===== config.mk =====
export PLATFORM = asap7
export DESIGN_NAME = nd_display_scanner
export DESIGN_NICKNAME = d
export VERILOG_FILES = /design/src/rtl/nd_display_scanner.sv
export SDC_FILE = /design/constraint.sdc
export NUM_CORES = 1
export LEC_CHECK = 0
export ABC_AREA = 0
export BUFFER_PORTS_ARGS = -buffer_cell BUFx2_ASAP7_75t_R
export CORE_MARGIN = 0.5
export CORE_UTILIZATION = 30
export CORNER = BC
export CTS_CLUSTER_DIAMETER = 20
export CTS_CLUSTER_SIZE = 24
export DETAILED_ROUTE_END_ITERATION = 8
export PLACE_DENSITY_LB_ADDON = 0.12
export SYNTH_ARGS = -nofsm -noshare
export SYNTH_HDL_FRONTEND = slang
export SYNTH_SLANG_ARGS = --single-unit

===== constraint.sdc =====
# times in ps, capacitances in fF
create_clock -name clk -period 370 [get_ports clk]
set_input_delay 18.5 -clock clk [delete_from_list [all_inputs] [get_ports clk]]
set_output_delay 18.5 -clock clk [all_outputs]
set_load 2 [all_outputs]

===== src/rtl/nd_display_scanner.sv =====
// nd_display_scanner: qualifies the CPU's active-low ND strobe, captures the
// L nibble into a DIGITS-deep shift buffer and multiplexes the buffered
// digits onto a common-cathode 7-segment display.
module nd_display_scanner #(
  parameter int DIGITS   = 4,
  parameter int SCAN_DIV = 1024,
  parameter int MIN_LOW  = 2
) (
  input  logic              clk,
  input  logic              rst,
  input  logic              ena,
  input  logic [3:0]        nl_n,
  input  logic              nd,
  output logic [6:0]        seg,
  output logic [DIGITS-1:0] dig_sel_n,
  output logic              cap_valid,
  output logic [3:0]        cap_data
);

  localparam int PW = (SCAN_DIV > 1) ? $clog2(SCAN_DIV) : 1;
  localparam int IW = (DIGITS > 1) ? $clog2(DIGITS) : 1;
  localparam int LW = $clog2(MIN_LOW + 1);

  // Two-flop synchronisers; these run even while ena is low.
  logic              nd_meta_q, nd_s_q;
  logic [3:0]        nl_meta_q, nl_s_q;

  logic [LW-1:0]     low_cnt_q, low_cnt_d;
  logic [PW-1:0]     presc_q, presc_d;
  logic [IW-1:0]     idx_q, idx_d;
  logic [3:0]        dbuf_q [DIGITS];
  logic [3:0]        dbuf_d [DIGITS];
  logic [DIGITS-1:0] valid_q, valid_d;
  logic [6:0]        seg_q, seg_d;
  logic [DIGITS-1:0] dig_sel_n_q, dig_sel_n_d;
  logic              cap_valid_q, cap_valid_d;
  logic [3:0]        cap_data_q, cap_data_d;
  logic              accept;

  // Hex digit to {g,f,e,d,c,b,a} segment pattern.
  function automatic logic [6:0] hex7(input logic [3:0] v);
    case (v)
      4'h0: hex7 = 7'h3F;
      4'h1: hex7 = 7'h06;
      4'h2: hex7 = 7'h5B;
      4'h3: hex7 = 7'h4F;
      4'h4: hex7 = 7'h66;
      4'h5: hex7 = 7'h6D;
      4'h6: hex7 = 7'h7D;
      4'h7: hex7 = 7'h07;
      4'h8: hex7 = 7'h7F;
      4'h9: hex7 = 7'h6F;
      4'hA: hex7 = 7'h77;
      4'hB: hex7 = 7'h7C;
      4'hC: hex7 = 7'h39;
      4'hD: hex7 = 7'h5E;
      4'hE: hex7 = 7'h79;
      default: hex7 = 7'h71;
    endcase
  endfunction

  // Synchronise ND and L into the clk domain.
  always_ff @(posedge clk) begin
    if (rst) begin
      nd_meta_q <= 1'b1;
      nd_s_q    <= 1'b1;
      nl_meta_q <= 4'hF;
      nl_s_q    <= 4'hF;
    end else begin
      nd_meta_q <= nd;
      nd_s_q    <= nd_meta_q;
      nl_meta_q <= nl_n;
      nl_s_q    <= nl_meta_q;
    end
  end

  // Strobe qualification, capture shift, scan sequencing and output decode.
  always_comb begin
    // A rising ND is accepted only after a long-enough low; the counter
    // clears on high even with ena low, so a rise seen while disabled is lost.
    accept    = ena && nd_s_q && (low_cnt_q >= LW'(MIN_LOW));
    low_cnt_d = low_cnt_q;
    if (nd_s_q) begin
      low_cnt_d = '0;
    end else if (ena && (low_cnt_q < LW'(MIN_LOW))) begin
      low_cnt_d = low_cnt_q + 1'b1;
    end

    presc_d = presc_q;
    idx_d   = idx_q;
    if (ena) begin
      if (presc_q == PW'(SCAN_DIV - 1)) begin
        presc_d = '0;
        idx_d   = (idx_q == IW'(DIGITS - 1)) ? '0 : idx_q + 1'b1;
      end else begin
        presc_d = presc_q + 1'b1;
      end
    end

    for (int k = 0; k < DIGITS; k++) begin
      dbuf_d[k] = dbuf_q[k];
    end
    valid_d     = valid_q;
    cap_data_d  = cap_data_q;
    cap_valid_d = accept;
    if (accept) begin
      // Newest digit enters at slot 0; the oldest falls off the end.
      for (int k = DIGITS - 1; k > 0; k--) begin
        dbuf_d[k] = dbuf_q[k - 1];
      end
      dbuf_d[0]  = ~nl_s_q;
      valid_d    = {valid_q[DIGITS-2:0], 1'b1};
      cap_data_d = ~nl_s_q;
    end

    // Outputs are decoded from next state so a capture coinciding with a
    // digit advance shows the shifted buffer at the new index immediately.
    seg_d       = seg_q;
    dig_sel_n_d = dig_sel_n_q;
    if (ena) begin
      seg_d       = valid_d[idx_d] ? hex7(dbuf_d[idx_d]) : 7'h00;
      dig_sel_n_d = (presc_d == PW'(SCAN_DIV - 1)) ? '1
                                                   : ~(DIGITS'(1) << idx_d);
    end
  end

  // State and registered outputs.
  always_ff @(posedge clk) begin
    if (rst) begin
      low_cnt_q   <= '0;
      presc_q     <= '0;
      idx_q       <= '0;
      for (int k = 0; k < DIGITS; k++) begin
        dbuf_q[k] <= 4'h0;
      end
      valid_q     <= '0;
      seg_q       <= 7'h00;
      dig_sel_n_q <= '1;
      cap_valid_q <= 1'b0;
      cap_data_q  <= 4'h0;
    end else begin
      low_cnt_q   <= low_cnt_d;
      presc_q     <= presc_d;
      idx_q       <= idx_d;
      for (int k = 0; k < DIGITS; k++) begin
        dbuf_q[k] <= dbuf_d[k];
      end
      valid_q     <= valid_d;
      seg_q       <= seg_d;
      dig_sel_n_q <= dig_sel_n_d;
      cap_valid_q <= cap_valid_d;
      cap_data_q  <= cap_data_d;
    end
  end

  assign seg       = seg_q;
  assign dig_sel_n = dig_sel_n_q;
  assign cap_valid = cap_valid_q;
  assign cap_data  = cap_data_q;

endmodule


==> flow_metrics.py, run 1 <==
metrics = {
    "outcome": {
        "status": "complete, no violations",
    },
    "cts": {
        "post-cts-setup-buffers": 0,
        "clockBufferDepth": 2,
        "cts_root_buf": "BUFx4",
        "cts_sinks": 60,
        "ctsResizeCount": 0,
        "htree_num_levels": 3,
        "clk_pin_slew_ps": 14,
        "clk_latency_ps": 45,
        "cts_tree": "done",
        "cts_made_buffers": 9,
    },
    "die": {
        "core_area_um2": 136,
        "dieArea_um2": 164,
        "die_w_um": 12.8,
        "die_y_um": 12.8,
        "num_rows": 43,
        "ios": 24,
        "initial_core_util_pct": 30.7,
    },
    "detailed_routing": {
        "wl_m4_um": 39,
        "via_count": 2633,
        "ant_nets": 0,
        "drcViolationCount": 0,
        "avgRoutedWirePerCell_um": 1.70,
        "drt-m2-wl_um": 349,
        "drt_iter0_drc": 45,
        "wl_um": 726,
        "m3_length_um": 319,
        "viasPerCell": 6.15,
        "drt_pass1_iterations": 4,
    },
    "sta": {
        "finalCritPeriodShare_pct": 86.9,
        "tightest_slew_ps": 97.6,
        "fmax_mhz": 3110,
        "hold_violations": 0,
        "slew_headroom_pct": 69.5,
        "slew_violations": 0,
        "fin_tns_setup_ps": 0,
        "finalClockSkew_ps": 2.22,
        "post-route-min-period_ps": 321,
        "rsz0062_at_grt": "false",
        "hold_slack_ps": 9.26,
        "setup_violations": 0,
    },
    "final_layout": {
        "fill_cells": 630,
        "antennaDiodeCount": 0,
        "final_nets": 345,
        "seq_area_um2": 17.5,
        "area_delta_synth_final_pct": 12.9,
        "multi_input_area_um2": 21.2,
        "drive_gt1_share_pct": 39.5,
    },
    "setup_path": {
        "cp_max_fo": 14,
        "cp_slowest_cell": "OR3x1",
        "worstPathArrival_ps": 360,
        "crit_path_max_incr_delay_ps": 52,
        "path_delay_family": "simple AND/OR/NAND/NOR gates",
        "path_class": "flip-flop to flip-flop",
        "rr_endpoint": "seg[2]",
        "reg2reg_from": "presc_q[2]",
        "cp_num_buf_inv": 0,
        "cp.required_ps": 408,
        "ff2ff_setup_slack_ps": 49,
        "cp_cell_sequence": "OR3x1, OR4x2, OR3x2, NAND2x2, AOI211x1, OR3x1, OA211x2, AOI211x1, OA21x2",
        "r2r_cells": 9,
        "start_kind": "flip-flop",
        "end_kind": "flip-flop",
    },
    "grt": {
        "grt_pass1_wl_um": 1200,
        "grt_overflow": 0,
        "grt_pass1_vias": 2457,
        "grt_util_all_layers_pct": 5.96,
        "grt_max_degree": 22,
    },
    "synthesis": {
        "synth_adder_area_share_pct": 0,
        "synth-compound-area-share_pct": 22.3,
        "yosysWarnings": 1,
        "synth_most_common_cell": "DFFHQNx1",
        "ys_ff_latch": 60,
        "syn-num-nets": 316,
        "synth-simple-area-share_pct": 26.1,
        "synthTopCellsByCount": "DFFHQNx1 (60), INVx1 (31), AND2x2 (25), NAND2x1 (22), NOR2x1 (16)",
        "synth_xor_xnor_area_share_pct": 2.34,
        "synth_cell_type_count": 38,
        "syn_area_per_cell_um2": 0.136,
        "yosys-top-cells-area": "DFFHQNx1 (42%), AND2x2 (5.2%), NAND2x1 (4.6%), OA211x2 (3.9%), NOR2x1 (3.4%)",
        "synthFlopType": "DFFHQNx1",
        "synth_cells": 308,
        "synth_comb_area_leader": "simple AND/OR/NAND/NOR gates",
        "synth-seq-area-share_pct": 41.9,
        "synth_area_leader_cell": "DFFHQNx1",
        "synthArstFlopShare_pct": 0,
        "yosysTopAreaCellShare_pct": 41.9,
        "syn-cell-area_um2": 41.8,
    },
    "power_and_ir_drop": {
        "vdd_drop_max_uv": 2360,
        "p_leak_uw": 0.0307,
        "cellPowerDensity_mw_per_mm2": 9950,
        "total_power_uw": 469,
    },
    "hold_path": {
        "worstHoldPathCells": 4,
        "holdCritPathClass": "input pin to flip-flop",
        "whs_endpoint": "nl_meta_q[0]",
        "min_from": "nl_n[0]",
    },
    "placed_design": {
        "gp_congestion": 0.517,
        "place_hpwl_um": 510,
        "numPortBuffers": 23,
    },
    "flow_run": {
        "drv_cap": 0,
    },
}
-- tightest hold or removal path, stage by stage --
cell   delay, ps
BUFx2         10
BUFx2         12
BUFx2         12
OR2x2         15
-- report_power, final --
part           internal [uW]  leakage, uW  switching, uW  total [uW]
combinational           8.36       0.0199           10.1        18.5
clock                    114      0.00140           86.5         201
sequential               247      0.00945           2.78         250
-- metrics by stage --
| step | setup slack, ps | instance area, um^2 | utilization (%) | std cells |
|---|---|---|---|---|
| after floorplan | 77.1 | 41.8 | - | 308 |
| after global placement | 49.2 | 44.6 | 32.8 | 402 |
| after detailed placement | 45.6 | 44.6 | 32.8 | 402 |
| after CTS | 49.4 | 47.1 | 34.6 | 428 |
| after global routing | 38.8 | 47.1 | 34.6 | 428 |
| final | 48.5 | 47.1 | 34.6 | 428 |
-- layer usage --
metal,track usage [%],share of wire (%)
M5,2.38,2.5
M7,0,0
M2,14.8,48
M3,9.91,44
M6,0,0
M4,2.47,5.4
-- sequential cells by signal (all words and copies together), names as in the netlist --
| register | flops |
|---|---|
| seg | 7 |
| dbuf_q | 16 |
| valid_q | 4 |
| nl_meta_q | 4 |
| nd_meta_q | 1 |
| cap_data | 4 |
| nd_s_q | 1 |
| nl_s_q | 4 |
| presc_q | 10 |
| cap_valid | 1 |
| low_cnt_q | 2 |
| dig_sel_n | 4 |
| idx_q | 2 |
-- how the worst max path moves through the flow --
| stage | start | to | slack, ps | depth (start not counted) |
|---|---|---|---|---|
| after CTS | presc_q[2] | seg[2] | 49 | 9 |
| after floorplan | presc_q[2] | seg[2] | 77 | 10 |
| final | presc_q[2] | seg[2] | 49 | 9 |
| after global routing | presc_q[2] | seg[2] | 39 | 9 |
| after detailed placement | ena | seg[2] | 46 | 10 |
| after global placement | ena | seg[2] | 49 | 10 |
-- placed cells by master, fill, tap and decap left out, types with 3 or more instances in the layout --
cell type and count:
OA31x2 4, AOI211x1 4, AND3x1 12, NOR2x1 16, BUFx4 9, AO32x1 9, AOI22x1 3, AOI21x1 5
BUFx2 37, AND2x2 25, AO21x1 13, OA211x2 14, INVx1 31, XNOR2x2 3, OA21x2 9, NAND2x1 22
OAI21x1 7, DFFHQNx1 60, OR2x2 13, NOR3x1 5, OR3x1 13
-- layout make-up --
class | count | area share, %
Multi-Input combinational cell | 198 | 45.0
Sequential cell | 60 | 37.1
Timing Repair Buffer | 36 | 5.78
Tap cell | 86 | 5.32
Clock buffer | 16 | 3.80
Inverter | 32 | 3.00
-- timing repair --
item,CTS,global route
hold buffers,10,0
setup endpoints to repair,0,0
endpoints found under the hold margin,5,0
-- cells by family (layout without fill, tap and decap cells) --
logic type,count (synthesis),count (layout)
buffers and inverters,50,84
flip-flops,60,60
XOR/XNOR,6,6
AO/OA/AOI/OAI,75,75
AND/OR/NAND/NOR,117,117
Note: power is estimated with default switching activity, not from simulation.
==> run 2, diff against run 1 <==
--- a/config.mk
+++ b/config.mk
@@ -10,10 +10,11 @@
 export CORE_MARGIN = 0.5
 export CORE_UTILIZATION = 30
 export CORNER = BC
+export CTS_BUF_LIST = BUFx4_ASAP7_75t_R BUFx8_ASAP7_75t_R
 export CTS_CLUSTER_DIAMETER = 20
 export CTS_CLUSTER_SIZE = 24
 export DETAILED_ROUTE_END_ITERATION = 8
-export PLACE_DENSITY_LB_ADDON = 0.12
+export MAX_ROUTING_LAYER = M5
 export SYNTH_ARGS = -nofsm -noshare
 export SYNTH_HDL_FRONTEND = slang
 export SYNTH_SLANG_ARGS = --single-unit
==> flow_metrics.py, run 2 (synthesized netlist as in run 1, its figures left out) <==
metrics = {
    "final_layout": {
        "final_nets": 345,
        "finalInstanceArea_um2": 46.9,
        "mostFrequentLayoutCell": "DFFHQNx1",
        "largest_reg_flops": 16,
        "postLayoutCoreUtil_pct": 34.5,
        "fin_cells": 428,
        "antennaDiodeCount": 0,
        "fill_cells": 635,
        "drive_gt1_share_pct": 39.5,
        "final_cell_mix": "DFFHQNx1 (60), BUFx2 (33), INVx1 (31), AND2x2 (25), NAND2x1 (22)",
        "largest-register": "dbuf_q",
        "area_delta_synth_final_pct": 12.4,
    },
    "grt": {
        "grt_overflow": 0,
        "grt_pass1_wl_um": 1160,
        "grt_max_degree": 26,
        "grt_pass1_vias": 2475,
        "grt_util_all_layers_pct": 7.44,
    },
    "power_and_ir_drop": {
        "p_comb_share_pct": 4.0,
        "p_int_uw": 348,
        "vdd_drop_max_uv": 2290,
        "pwr-share-seq_pct": 55.3,
        "swShare_pct": 22.9,
        "cellPowerDensity_mw_per_mm2": 9620,
        "power_frac_clock_pct": 40.7,
        "p_leak_uw": 0.0305,
        "switchingPower_uw": 104,
    },
    "cts": {
        "clk_latency_ps": 47,
        "cts_root_buf": "BUFx4",
        "ctsResizeCount": 0,
        "clockBufferDepth": 2,
        "cts_tree": "done",
        "cts_made_buffers": 9,
        "clk_pin_slew_ps": 16,
        "htree_num_levels": 3,
        "cts_sinks": 60,
    },
    "setup_path": {
        "end_kind": "flip-flop",
        "path_class": "flip-flop to flip-flop",
        "cp.required_ps": 408,
        "cp_slowest_cell": "OR3x1",
        "cp_max_fo": 14,
        "path_delay_family": "simple AND/OR/NAND/NOR gates",
        "crit_path_max_incr_delay_ps": 52,
        "worstPathArrival_ps": 361,
        "cp_cell_sequence": "OR3x1, OR4x2, OR3x2, NAND2x2, AOI211x1, OR3x1, OA211x2, AOI211x1, OA21x2",
        "start_kind": "flip-flop",
        "cp_num_buf_inv": 0,
    },
    "sta": {
        "slew_violations": 0,
        "setup_violations": 0,
        "fin_tns_setup_ps": 0,
        "hold_violations": 0,
        "finalClockSkew_ps": 3.35,
        "finalCritPeriodShare_pct": 87.2,
        "post-route-min-period_ps": 323,
        "slew_headroom_pct": 62.0,
        "tightest_slew_ps": 122,
        "rsz0062_at_grt": "false",
        "hold_slack_ps": 8.53,
        "fmax_mhz": 3100,
    },
    "detailed_routing": {
        "ant_nets": 0,
        "drt_pass1_iterations": 3,
        "drcViolationCount": 0,
        "via_count": 2618,
        "wl_um": 711,
        "viasPerCell": 6.12,
        "drt_iter0_drc": 38,
        "drt-m2-wl_um": 318,
        "wl_m4_um": 46,
        "m3_length_um": 328,
        "avgRoutedWirePerCell_um": 1.66,
    },
    "die": {
        "die_w_um": 12.8,
        "ios": 24,
        "die_y_um": 12.8,
        "dieArea_um2": 164,
        "core_area_um2": 136,
        "initial_core_util_pct": 30.7,
        "num_rows": 43,
    },
    "placed_design": {
        "placed_cell_area_um2": 44.6,
        "gp_congestion": 0.554,
        "place_hpwl_um": 513,
        "numPortBuffers": 23,
        "place_inst": 402,
    },
    "flow_run": {
        "drv_cap": 0,
    },
    "hold_path": {
        "holdCritPathClass": "input pin to flip-flop",
    },
    "outcome": {
        "status": "complete, no violations",
    },
}
## run 2: changes by cell type in the layout (fill, tap and decap cells not counted)
cell | previous run | this run
BUFx2 | 37 | 33
INVx3 | 0 | 3
BUFx12 | 2 | 0
BUFx8 | 0 | 2
BUFx3 | 2 | 3
BUFx4 | 9 | 10
BUFx4f | 1 | 0
BUFx6f | 1 | 0
INVx2 | 1 | 2
## run 2: timing repair
action	4_1_cts	5_1_grt
hold buffers	10	0
hold endpoints to repair	5	0
setup buffers	0	0
## run 2: layout make-up
type	count	area (um^2)	area share, %
Clock buffer	12	1.37	2.92
Clock inverter	4	0.277	0.590
Inverter	32	1.41	3.01
Multi-Input combinational cell	198	21.2	45.2
Sequential cell	60	17.5	37.3
Tap cell	86	2.51	5.34
Timing Repair Buffer	36	2.67	5.68
## run 2: per-layer routing
metal	global-route usage, %	share of wire, %	up-vias
M1	-	-	1108
M7	-	0	-
M6	-	0	0
M2	13.5	45	1381
M4	2.13	6.5	22
M5	2.05	2.5	0
M3	10.4	46	107
## run 2: path summary, 6_finish.rpt
check | startpoint | to | slack [ps] | depth (start not counted)
hold reg to reg | nl_meta_q[0] | nl_s_q[0] | 29 | 1
setup reg to reg | presc_q[2] | seg[2] | 47 | 9
setup / recovery | presc_q[2] | seg[2] | 47 | 9
hold / removal | rst | cap_data[2] | 9 | 2
## run 2: per-stage QoR
stage,total power (uW),setup WS (ps)
after floorplan,272,77.1
after global placement,274,49.4
after detailed placement,274,45.5
after CTS,456,50.4
after global routing,465,40.1
final,452,47.2
## run 2: power by group through the flow
stage,combinational [uW],clock (uW),sequential (uW)
global placement,16.0,0,258
finish,18.2,184,250
detailed placement,16.2,0,258
global route,19.2,196,250
floorplan,13.9,0,258
CTS,18.4,188,250
==> run 3, diff against run 2 <==
--- a/config.mk
+++ b/config.mk
@@ -10,7 +10,6 @@
 export CORE_MARGIN = 0.5
 export CORE_UTILIZATION = 30
 export CORNER = BC
-export CTS_BUF_LIST = BUFx4_ASAP7_75t_R BUFx8_ASAP7_75t_R
 export CTS_CLUSTER_DIAMETER = 20
 export CTS_CLUSTER_SIZE = 24
 export DETAILED_ROUTE_END_ITERATION = 8
==> flow_metrics.py, run 3 (synthesized netlist as in run 1, its figures left out) <==
metrics = {
    "grt": {
        "grt_overflow": 0,
        "grt_pass1_vias": 2468,
        "grt_pass1_wl_um": 1160,
        "grt_max_degree": 26,
        "grt_util_all_layers_pct": 7.47,
    },
    "setup_path": {
        "path_class": "flip-flop to flip-flop",
        "reg2reg_from": "presc_q[2]",
        "cp.required_ps": 408,
        "cp_slowest_cell": "OR3x1",
        "start_kind": "flip-flop",
        "ff2ff_setup_slack_ps": 49,
        "crit_start": "presc_q[2]",
        "r2r_cells": 9,
        "worstPathArrival_ps": 359,
        "cp_max_fo": 14,
        "rr_endpoint": "seg[2]",
        "end_kind": "flip-flop",
        "crit_end": "seg[2]",
        "crit_path_max_incr_delay_ps": 52,
        "cp_cell_sequence": "OR3x1, OR4x2, OR3x2, NAND2x2, AOI211x1, OR3x1, OA211x2, AOI211x1, OA21x2",
    },
    "final_layout": {
        "drive_gt1_share_pct": 39.5,
        "antennaDiodeCount": 0,
        "seq_area_um2": 17.5,
        "mostFrequentLayoutCell": "DFFHQNx1",
        "largest-register": "dbuf_q",
        "area_delta_synth_final_pct": 12.5,
        "final_nets": 345,
        "multi_input_area_um2": 21.2,
        "fin_cells": 428,
        "final_cell_mix": "DFFHQNx1 (60), BUFx2 (34), INVx1 (31), AND2x2 (25), NAND2x1 (22)",
        "largest_reg_flops": 16,
        "fill_cells": 633,
    },
    "cts": {
        "clk_latency_ps": 46,
        "cts_sinks": 60,
        "cts_tree": "done",
        "htree_num_levels": 3,
        "cts_root_buf": "BUFx4",
        "ctsResizeCount": 0,
        "cts_made_buffers": 9,
        "clockBufferDepth": 2,
        "clk_pin_slew_ps": 16,
    },
    "detailed_routing": {
        "drcViolationCount": 0,
        "ant_nets": 0,
        "wl_m4_um": 46,
        "viasPerCell": 6.14,
        "m3_length_um": 329,
        "drt_pass1_iterations": 2,
        "via_count": 2629,
        "drt-m2-wl_um": 316,
        "drt_iter0_drc": 38,
        "wl_um": 708,
        "avgRoutedWirePerCell_um": 1.65,
    },
    "sta": {
        "finalCritPeriodShare_pct": 86.7,
        "slew_headroom_pct": 61.4,
        "fin_tns_setup_ps": 0,
        "post-route-min-period_ps": 321,
        "fmax_mhz": 3120,
        "slew_violations": 0,
        "hold_violations": 0,
        "finalClockSkew_ps": 2.76,
        "hold_slack_ps": 7.86,
        "setup_ws_ps": 49.2,
        "tightest_slew_ps": 124,
        "setup_violations": 0,
        "rsz0062_at_grt": "false",
    },
    "placed_design": {
        "place_inst": 402,
        "gp_congestion": 0.554,
        "numPortBuffers": 23,
        "place_hpwl_um": 513,
        "preCtsSetupSlack_ps": 45.5,
    },
    "die": {
        "initial_core_util_pct": 30.7,
        "die_y_um": 12.8,
        "num_rows": 43,
        "die_w_um": 12.8,
        "core_area_um2": 136,
        "ios": 24,
        "dieArea_um2": 164,
    },
    "power_and_ir_drop": {
        "cellPowerDensity_mw_per_mm2": 9700,
        "p_leak_uw": 0.0305,
        "vdd_drop_max_uv": 2090,
    },
    "flow_run": {
        "drv_cap": 0,
    },
    "hold_path": {
        "holdCritPathClass": "input pin to flip-flop",
    },
    "outcome": {
        "status": "complete, no violations",
    },
}
==> run 3: layout make-up <==
type | instances | share of cell area [%]
Tap cell | 86 | 5.34
Sequential cell | 60 | 37.3
Clock inverter | 3 | 0.466
Clock buffer | 13 | 3.10
Timing Repair Buffer | 36 | 5.68
Multi-Input combinational cell | 198 | 45.1
Inverter | 32 | 3.01
==> run 3: worst max-delay path, delay by kind of cell (launching register included) <==
family	cells	cell delay, ps
AND/OR/NAND/NOR	5	173
flip-flops	1	49
AO/OA/AOI/OAI	4	86
==> run 3: timing repair <==
item,CTS,global route
endpoints found under the setup margin,0,0
setup buffers,0,0
hold buffers,10,0
hold endpoints to repair,5,0
==> run 3: metal layers <==
layer | vias to the layer above | share of wire [%] | GRT usage, %
M1 | 1108 | - | -
M5 | 0 | 2.1 | 1.82
M7 | - | 0 | -
M6 | 0 | 0 | -
M3 | 100 | 46 | 10.4
M4 | 18 | 6.5 | 2.50
M2 | 1403 | 45 | 13.5
==> run 3: worst min path at each step <==
stage | from | cells after the start | endpoint | slack (ps)
6_report | rst | 2 | cap_data[2] | 8
5_1_grt | nd | 4 | nd_meta_q | 7
4_1_cts | nl_n[0] | 4 | nl_meta_q[0] | 8
3_5_place_dp | nd_meta_q | 1 | nd_s_q | 31
3_3_place_gp | nl_meta_q[3] | 1 | nl_s_q[3] | 30
2_1_floorplan | nd | 1 | nd_meta_q | 23
==> run 3: stage by stage <==
step / power (uW) / util, % / instance area [um^2]
global placement: 274 / 32.8 / 44.6
detailed placement: 274 / 32.8 / 44.6
CTS: 460 / 34.5 / 47.0
global route: 468 / 34.5 / 47.0
floorplan: 272 / - / 41.8
finish: 456 / 34.5 / 47.0
==> run 3: where the power goes <==
part	internal (uW)	leakage (uW)	switching, uW
sequential	247	0.00945	2.90
clock	96.3	0.00128	91.3
combinational	8.13	0.0198	10.0
